$ cat src/rtl/fetch_unit.sv
// -----------------------------------------------------------------------------
// fetch_unit
//   Instruction fetch stage. Holds the PC, drives the two read addresses of a
//   dual-port instruction memory (pc and pc+4), captures up to two words per
//   cycle into a small prefetch queue, and hands them to decode one per cycle
//   over a valid/ready handshake. A redirect flushes the queue and reloads the
//   PC. Fetch stops at the end of the memory image until the next redirect.
//
// Ports
//   clk, rst_n        clock (rising edge), asynchronous active-low reset
//   imem_addr1/2      byte addresses to memory ports (pc, pc+4)
//   imem_data1/2      combinational read data for those addresses
//   redirect_valid    flush queue and load redirect_pc (word aligned)
//   redirect_pc       redirect target; bits [1:0] ignored
//   inst_valid        queue head valid
//   inst_ready        decode accepts the head this cycle
//   inst, inst_pc     head instruction and its byte address (0 when empty)
//   q_count           queue occupancy
// -----------------------------------------------------------------------------
`timescale 1ns/1ps

module fetch_unit #(
  parameter logic [31:0] RESET_PC  = 32'h0000_0000,
  parameter int          DEPTH     = 4,
  parameter int          MEM_WORDS = 56
) (
  input  logic                       clk,
  input  logic                       rst_n,
  output logic [31:0]                imem_addr1,
  output logic [31:0]                imem_addr2,
  input  logic [31:0]                imem_data1,
  input  logic [31:0]                imem_data2,
  input  logic                       redirect_valid,
  input  logic [31:0]                redirect_pc,
  output logic                       inst_valid,
  input  logic                       inst_ready,
  output logic [31:0]                inst,
  output logic [31:0]                inst_pc,
  output logic [$clog2(DEPTH):0]     q_count
);

  localparam int PTR_W = $clog2(DEPTH);
  localparam int CNT_W = PTR_W + 1;
  localparam logic [31:0]      LIMIT   = 32'(MEM_WORDS * 4);
  localparam logic [CNT_W-1:0] DEPTH_C = CNT_W'(DEPTH);

  // State
  logic [31:0]      pc_q,     pc_d;
  logic [PTR_W-1:0] wr_ptr_q, wr_ptr_d;
  logic [PTR_W-1:0] rd_ptr_q, rd_ptr_d;
  logic [CNT_W-1:0] count_q,  count_d;

  // Queue storage
  logic [31:0] q_pc_mem   [DEPTH];
  logic [31:0] q_inst_mem [DEPTH];

  // Datapath
  logic [31:0]      pc_plus4;
  logic [CNT_W-1:0] free;
  logic             push1, push2, pop;
  logic [1:0]       n_push;
  logic [PTR_W-1:0] wr_ptr_p1;

  // The two low bits of the redirect target are dropped by design.
  logic unused_redirect_lsbs;
  assign unused_redirect_lsbs = ^redirect_pc[1:0];

  assign pc_plus4   = pc_q + 32'd4;
  // Room is judged on occupancy at cycle start; a same-cycle pop adds nothing.
  assign free       = DEPTH_C - count_q;
  assign pop        = (count_q != '0) && inst_ready;
  assign n_push     = {1'b0, push1} + {1'b0, push2};
  assign wr_ptr_p1  = wr_ptr_q + PTR_W'(1);

  assign imem_addr1 = pc_q;
  assign imem_addr2 = pc_plus4;

  // Push decision: the second word is taken only when there is room for two
  // and pc+4 is still inside the image. At or past the limit fetch stalls.
  always_comb begin
    // NOTE: every always_comb output gets a default first so no path can
    // leave it unassigned and infer a latch.
    push1 = 1'b0;
    push2 = 1'b0;
    if (!redirect_valid && (pc_q < LIMIT) && (free != '0)) begin
      push1 = 1'b1;
      if ((free >= CNT_W'(2)) && (pc_plus4 < LIMIT)) push2 = 1'b1;
    end
  end

  always_comb begin
    pc_d     = pc_q;
    wr_ptr_d = wr_ptr_q;
    rd_ptr_d = rd_ptr_q;
    count_d  = count_q;
    if (redirect_valid) begin
      // Flush wins over any push or pop in the same cycle.
      pc_d     = {redirect_pc[31:2], 2'b00};
      wr_ptr_d = '0;
      rd_ptr_d = '0;
      count_d  = '0;
    end else begin
      if (push2)      pc_d = pc_q + 32'd8;
      else if (push1) pc_d = pc_plus4;
      wr_ptr_d = wr_ptr_q + PTR_W'(n_push);
      rd_ptr_d = rd_ptr_q + PTR_W'(pop);
      count_d  = count_q + CNT_W'(n_push) - CNT_W'(pop);
    end
  end

  // NOTE: sequential state uses non-blocking assignments so every flop
  // samples the pre-edge value regardless of statement order.
  always_ff @(posedge clk or negedge rst_n) begin
    if (!rst_n) begin
      pc_q     <= RESET_PC;
      wr_ptr_q <= '0;
      rd_ptr_q <= '0;
      count_q  <= '0;
    end else begin
      pc_q     <= pc_d;
      wr_ptr_q <= wr_ptr_d;
      rd_ptr_q <= rd_ptr_d;
      count_q  <= count_d;
    end
  end

  // NOTE: queue storage is not reset; entries are only visible through
  // count_q, which is reset, so stale contents can never reach the outputs.
  always_ff @(posedge clk) begin
    if (push1) begin
      q_pc_mem[wr_ptr_q]   <= pc_q;
      q_inst_mem[wr_ptr_q] <= imem_data1;
    end
    if (push2) begin
      q_pc_mem[wr_ptr_p1]   <= pc_plus4;
      q_inst_mem[wr_ptr_p1] <= imem_data2;
    end
  end

  assign inst_valid = (count_q != '0);
  assign inst       = inst_valid ? q_inst_mem[rd_ptr_q] : 32'd0;
  assign inst_pc    = inst_valid ? q_pc_mem[rd_ptr_q]   : 32'd0;
  assign q_count    = count_q;

endmodule
$ cat config.mk
export PLATFORM = ihp-sg13g2
export DESIGN_NAME = fetch_unit
export DESIGN_NICKNAME = d
export VERILOG_FILES = /design/src/rtl/fetch_unit.sv
export SDC_FILE = /design/constraint.sdc
export NUM_CORES = 1
export LEC_CHECK = 0
export BUFFER_PORTS_ARGS = -buffer_cell sg13g2_buf_2
export CORE_ASPECT_RATIO = 2
export CORE_UTILIZATION = 53
export CTS_BUF_LIST = sg13g2_buf_8
export CTS_CLUSTER_DIAMETER = 40
export DETAILED_ROUTE_END_ITERATION = 12
export PLACE_DENSITY = 0.79
export SLEW_MARGIN = 10
export SYNTH_ARGS = -nofsm -noshare
export SYNTH_HDL_FRONTEND = slang
export SYNTH_SLANG_ARGS = --single-unit
$ cat constraint.sdc
create_clock -name clk -period 1.9 [get_ports clk]
set_clock_uncertainty 0.2 [all_clocks]
set_input_delay 0.285 -clock clk [delete_from_list [all_inputs] [get_ports clk]]
set_output_delay 0.285 -clock clk [all_outputs]
set_load 0.03 [all_outputs]
==> metrics.txt, run 1 <==
post-synthesis sequential area ratio 0.501; TritonCTS buffer count 50; max cap viols 0; area delta synth->final 38.2%; max-fanout violation count 0; combinational share of power 0.086; final worst setup slack -0.360 ns; worst-path maximum fanout 5; cell count after synthesis 1455; initial antenna violation count 0; CP max-delay cell and4_1; Tightest Pin Transition 0.398 ns; pre-CTS setup slack -0.261 ns; drt first pass iters 5; diode count 0; largest net degree at the start of global routing 9; Setup-failing EPs final 252; die width 197 um; fin area 38500 sq um; warnings from Yosys 1; DRT Wirelength 70.3 mm; Tcrit/Tclk final 1.19; first-iteration detailed-routing DRC count 1058; Net Sw Frac 0.179; Slew headroom 0.841; nets 2385; first-pass GRT wire length 102 mm; Clock Path Buffers 3; Synth cell types 37; gr usage total 0.124; net switching power 0.00239 W; mux contribution to synthesized area 0.104; Die Ht 359 um; commonest non-fill, non-tap cells in the layout 290 x buf_2, 275 x dfrbpq_1, 248 x tiehi; num ports 232; Seq. cell area 14000 sq um; final cell count without fillers 2306; achievable frequency 443 MHz; Core ar. 52000 sq um; PD cells 346 nW/um^2; DRC viols 0; placed insts 2063; DPL Wire Length 51.0 mm; critical path cell sequence buf_2 > nand3_1 > nor4_2 > and4_1 > buf_1 > buf_8 > nand3_1 > xnor2_1 > buf_2; Placer Congestion 0.594; Max IR drop VDD 7.96 mV; fill count 2012; Vias/cell 6.27; Setup crit end kind output port; vias in the first global route 14000; Final Hold Vio Count 0; min-delay worst type in -> reg; Sequential Power Share 0.608; simple-gate share of the synthesized area 0.157; share of cells above drive strength 1 0.239; Synth Register Bits 285; cell area after synthesis 27900 sq um; Compound-Gate Fraction of Synth Area 0.134; FP Rows 85; via count 14500; clock latency at the later pin of the worst-skew pair 0.32 ns; Worst-path clk slew 0.03 ns; status finished, violations left; DP Area 32900 sq um; startpoint types flip-flop; CTS H-Tree Depth 3; total gr overflow 0; clk sinks 285; Clock Tree Root buf_8; post-route antenna net violation count 0; most common cell after layout, fill and taps aside buf_2; Power Internal 0.0109 W; ys flop type dfrbpq_1; failing checks negative setup slack; largest family of logic cells by synthesized area simple AND/OR/NAND/NOR gates; min Tclk post-route 2.26 ns; XOR/XNOR share of the synthesized area 0.0182; Worst EP arrival 1.77 ns; final number of max-transition violations 0; Clk pwr share 0.307; critical path class reg -> out; CTS tree built; Buffers on Ports 223; Hold WS 0.0327 ns; Starting Density 0.536; tapcell count 0; Synth Area per Inst 19.1 sq um; largest stage delay on the critical path 0.21 ns; leak pwr 1210 nW; RSZ-0062 raised after global routing yes; Multi-input gate area 11600 sq um; Routed WL per cell 30.5 um; die area 70800 sq um; Core Util, Final 0.741; WP data required 1.41 ns
worst max-delay path: cells and delay by family, from the launching register on:
kind / cells / cell delay [ns]
simple gates: 4 / 0.67
buf+inv: 4 / 0.47
flops: 1 / 0.19
xor+xnor: 1 / 0.12
cells by family (layout without fill, tap and decap cells):
logic type / after synthesis / after routing
AO/OA/AOI/OAI: 345 / 345
XOR/XNOR: 35 / 35
other: 2 / 254
flip-flops: 285 / 285
AND/OR/NAND/NOR: 447 / 447
buffers and inverters: 250 / 849
multiplexers: 91 / 91
path summary, 6_finish.rpt:
| check | start | cells past startpoint | slack, ns | endpoint |
|---|---|---|---|---|
| worst max-delay path | imem_addr1[14] | 9 | -0.36 | imem_addr2[29] |
| worst min-delay path | imem_data2[3] | 3 | 0.03 | q_inst_mem[2][3] |
| worst max register to register | imem_addr1[11] | 12 | -0.21 | q_pc_mem[2][12] |
| worst min register to register | q_pc_mem[1][8] | 1 | 0.07 | q_pc_mem[1][8] |
| max in group asynchronous | rst_n | 4 | 0.65 | imem_addr1[20] |
| min in group asynchronous | rst_n | 2 | 0.38 | imem_addr1[13] |
cell usage after synthesis (all sizes together) (2+ instances only):
| cell type | number | area (sq um) |
|---|---|---|
| dfrbpq | 285 | 14000 |
| buf | 164 | 1910 |
| o21ai | 164 | 1490 |
| and2 | 101 | 916 |
| nor2 | 97 | 719 |
| inv | 86 | 468 |
| a221oi | 80 | 1160 |
| a22oi | 72 | 781 |
| nor2b | 70 | 635 |
| or4 | 65 | 943 |
| mux4 | 62 | 2360 |
| mux2 | 29 | 526 |
| nand2 | 29 | 214 |
| xnor2 | 24 | 348 |
| a21oi | 23 | 220 |
| nand3 | 21 | 191 |
| nand4 | 21 | 229 |
| xor2 | 11 | 160 |
| and4 | 9 | 131 |
| nor4 | 9 | 131 |
| nand2b | 8 | 72.6 |
| nor3 | 7 | 70.8 |
| a21o | 6 | 76.2 |
| and3 | 6 | 76.2 |
| nand3b | 2 | 25.4 |
stage by stage:
step / total power, W / TNS [ns]
after detailed placement: 0.00910 / -25.35
final: 0.0133 / -30.22
after global routing: 0.0136 / -59.21
after floorplan: 0.00874 / -0.0999
after global placement: 0.00907 / -7.59
after CTS: 0.0132 / -18.01
metal layers:
layer,global-route usage,up-vias,wire [um]
Metal4,0.0131,6,6200
Metal5,0,-,11
Metal2,0.345,6664,38400
Metal3,0.162,794,25700
Metal1,-,7003,-
final cells by class:
type                            count  area share
Clock buffer                       61      0.0374
Clock inverter                     12     0.00269
Inverter                           86      0.0122
Tie cell                          254      0.0479
Timing Repair Buffer              690       0.235
Multi-Input combinational cell    918       0.302
Sequential cell                   285       0.363
registers in the layout (all words and copies together) (netlist names):
name        flops
q_inst_mem    128
q_pc_mem      120
imem_addr1     30
q_count         3
rd_ptr_q        2
wr_ptr_q        2
power groups by stage:
stage | clock [W] | sequential, W | combinational, W
after floorplan | 0 | 0.00822 | 0.000522
after global placement | 0 | 0.00817 | 0.000905
after detailed placement | 0 | 0.00817 | 0.000931
after CTS | 0.00408 | 0.00809 | 0.00107
after global routing | 0.00431 | 0.00809 | 0.00122
final | 0.00409 | 0.00809 | 0.00114
repair_timing:
item                                   CTS  global route
endpoints found under the hold margin  105             0
hold buffers                            88             0
setup buffers                           77            61
setup endpoints to repair              266           331
gates resized for setup                 53           186
pin swaps                               12           139
Power figures use the tool's default switching activity.
==> inputs of run 2 (changes only) <==
--- a/config.mk
+++ b/config.mk
@@ -7,11 +7,11 @@
 export LEC_CHECK = 0
 export BUFFER_PORTS_ARGS = -buffer_cell sg13g2_buf_2
 export CORE_ASPECT_RATIO = 2
-export CORE_UTILIZATION = 53
+export CORE_UTILIZATION = 59
 export CTS_BUF_LIST = sg13g2_buf_8
 export CTS_CLUSTER_DIAMETER = 40
 export DETAILED_ROUTE_END_ITERATION = 12
-export PLACE_DENSITY = 0.79
+export PLACE_DENSITY = 0.84
 export SLEW_MARGIN = 10
 export SYNTH_ARGS = -nofsm -noshare
 export SYNTH_HDL_FRONTEND = slang
==> constraint.sdc (replaced) <==
create_clock -name clk -period 2.5 [get_ports clk]
set_clock_uncertainty 0.2 [all_clocks]
set_input_delay 0.375 -clock clk [delete_from_list [all_inputs] [get_ports clk]]
set_output_delay 0.375 -clock clk [all_outputs]
set_load 0.03 [all_outputs]
==> metrics.txt, run 2 (synthesized netlist as in run 1, its figures left out) <==
area delta synth->final 18.7% (was 38.2%); initial antenna violation count 0 (unchanged); Tcrit/Tclk final 0.948; worst-path maximum fanout 8 (was 5); reg-to-reg startpoint imem_addr1[5] (was imem_addr1[11]); min Tclk post-route 2.37 ns; Metal2 usage 0.365 (was 0.345); post-route antenna net violation count 0 (unchanged); fill count 2073 (was 2012); CTS tree built (unchanged); largest stage delay on the critical path 0.27 ns (was 0.21 ns); DRT Wirelength 65.0 mm (was 70.3 mm); Metal3 GRT Util 0.176 (was 0.162); Final Hold Vio Count 0 (unchanged); Setup-failing EPs final 0 (was 252); largest reg by FF count q_inst_mem (unchanged); via count 13500 (was 14500); clock latency at the later pin of the worst-skew pair 0.29 ns (was 0.32 ns); max reg flops 128 (unchanged); Placer Congestion 0.570 (was 0.594); Clock Path Buffers 3 (unchanged); drt first pass iters 5 (unchanged); clk sinks 285 (unchanged); Slew headroom 0.818 (was 0.841); most common cell after layout, fill and taps aside dfrbpq_1 (was buf_2); first-iteration detailed-routing DRC count 1265 (was 1058); max-fanout violation count 0 (unchanged); diode count 0 (unchanged); DP Area 31700 sq um (was 32900 sq um); Buffers on Ports 223 (unchanged); Metal4 Usage GRT 0.0128 (was 0.0131); DPL Wire Length 50.8 mm (was 51.0 mm); WP data required 1.92 ns (was 1.41 ns); Vias/cell 6.56 (was 6.27); setup TNS 0 ns (was -30.22 ns); RSZ-0062 raised after global routing no (was yes); CP max-delay cell dfrbpq_1 (was and4_1); gr usage total 0.133 (was 0.124); Worst Path Buf+Inv 2 (was 4); Core ar. 46300 sq um (was 52000 sq um); Hold Path Origin redirect_pc[6] (was imem_data2[3]); PD cells 288 nW/um^2 (was 346 nW/um^2); startpoint types flip-flop (unchanged); Setup crit end kind output port (unchanged); num ports 232 (unchanged); critical path startpoint imem_addr1[9] (was imem_addr1[14]); leak pwr 1030 nW (was 1210 nW); Tightest Pin Transition 0.457 ns (was 0.398 ns); max cap viols 0 (unchanged); total chip power 0.00952 W (was 0.0133 W); Seq. cell area 14000 sq um (about the same); status finished clean (was finished, violations left); total gr overflow 0 (unchanged); tapcell count 0 (unchanged); Worst EP arrival 1.80 ns (was 1.77 ns); die area 64600 sq um (was 70800 sq um); achievable frequency 422 MHz; commonest non-fill, non-tap cells in the layout 282 x dfrbpq_1, 260 x buf_2, 248 x tiehi (was 290 x buf_2, 275 x dfrbpq_1, 248 x tiehi); Routed WL per cell 31.5 um (was 30.5 um); final number of max-transition violations 0 (unchanged); vias in the first global route 13400 (was 14000); FP Rows 80 (was 85); Max IR drop VDD 4.49 mV (was 7.96 mV); nets 2156 (was 2385); min-delay worst type in -> reg (unchanged); critical path class reg -> out (unchanged); Clock Tree Root buf_8 (unchanged); TritonCTS buffer count 47 (was 50); fin area 33100 sq um (was 38500 sq um); share of cells above drive strength 1 0.169 (was 0.239); DRC viols 0 (unchanged); GR peak layer Metal2 (unchanged); first-pass GRT wire length 99.0 mm (was 102 mm); Worst-path clk slew 0.03 ns (about the same); Starting Density 0.602 (was 0.536); largest net degree at the start of global routing 9 (unchanged); Multi-input gate area 11500 sq um (was 11600 sq um); Die Ht 342 um (was 359 um); CTS H-Tree Depth 3 (unchanged); critical path cell sequence nand4_1 > buf_2 > nor4_2 > and4_1 > nand4_1 > or2_1 > xnor2_1 > buf_2 (was buf_2 > nand3_1 > nor4_2 > and4_1 > buf_1 > buf_8 > nand3_1 > xnor2_1 > buf_2); critical path's top delay family simple AND/OR/NAND/NOR gates (unchanged); die width 189 um (was 197 um)
-- run 2: cell types whose count changed in the layout (fill, tap and decap cells not counted), sizes merged --
| cell | delta |
|---|---|
| dlygate4sd3 | -88 |
| inv | -6 |
| buf | -147 |
-- run 2: final cells by class --
class,instances,share of cell area
tie,254,0.0558
sequential,285,0.422
multi-input combinational,918,0.348
timing repair buffer,464,0.121
inverter,86,0.0142
clock buffer,52,0.0371
clock inverter,6,0.00121
-- run 2: final timing paths --
check / to / slack (ns) / cells past startpoint
hold / removal: imem_addr1[6] / 0.06 / 3
max in group asynchronous: imem_addr1[11] / 1.43 / 3
setup / recovery: imem_addr2[31] / 0.13 / 8
setup reg to reg: q_inst_mem[1][16] / 0.20 / 9
hold reg to reg: q_pc_mem[2][23] / 0.07 / 1
min in group asynchronous: imem_addr1[4] / 0.11 / 1
-- run 2: routing by layer --
metal / routed length, um / share of wire
Metal5: 59 / 0.00091
Metal4: 5540 / 0.085
Metal3: 25100 / 0.39
Metal2: 34300 / 0.53
-- run 2: report_power, final --
group / internal, W / total, W / switching [W]
clock: 0.00154 / 0.00270 / 0.00116
combinational: 0.000217 / 0.000643 / 0.000425
sequential: 0.00612 / 0.00617 / 0.0000569
-- run 2: worst min-delay path: stages --
cell and delay, ns:
buf_2 0.06, nand2_1 0.04, o21ai_1 0.04
-- run 2: per-stage QoR --
| stage | hold WS, ns | util | setup WS [ns] | std cells |
|---|---|---|---|---|
| final | 0.0573 | 0.714 | 0.129 | 2065 |
| after global routing | 0.0257 | 0.714 | 0.00591 | 2065 |
| after CTS | 0.0347 | 0.713 | 0.00639 | 2063 |
| after detailed placement | 0.0648 | 0.686 | 0.172 | 2002 |
| after global placement | 0.0631 | 0.686 | 0.165 | 2002 |
| after floorplan | 0.0541 | - | 0.296 | 1707 |
-- run 2: timing repair --
| action | 4_1_cts | 5_1_grt |
|---|---|---|
| hold endpoints to repair | 0 | 0 |
| pin swaps | 3 | 2 |
| setup endpoints to repair | 3 | 7 |
| resized for setup | 0 | 6 |
| setup buffers | 3 | 2 |
| hold buffers | 0 | 0 |
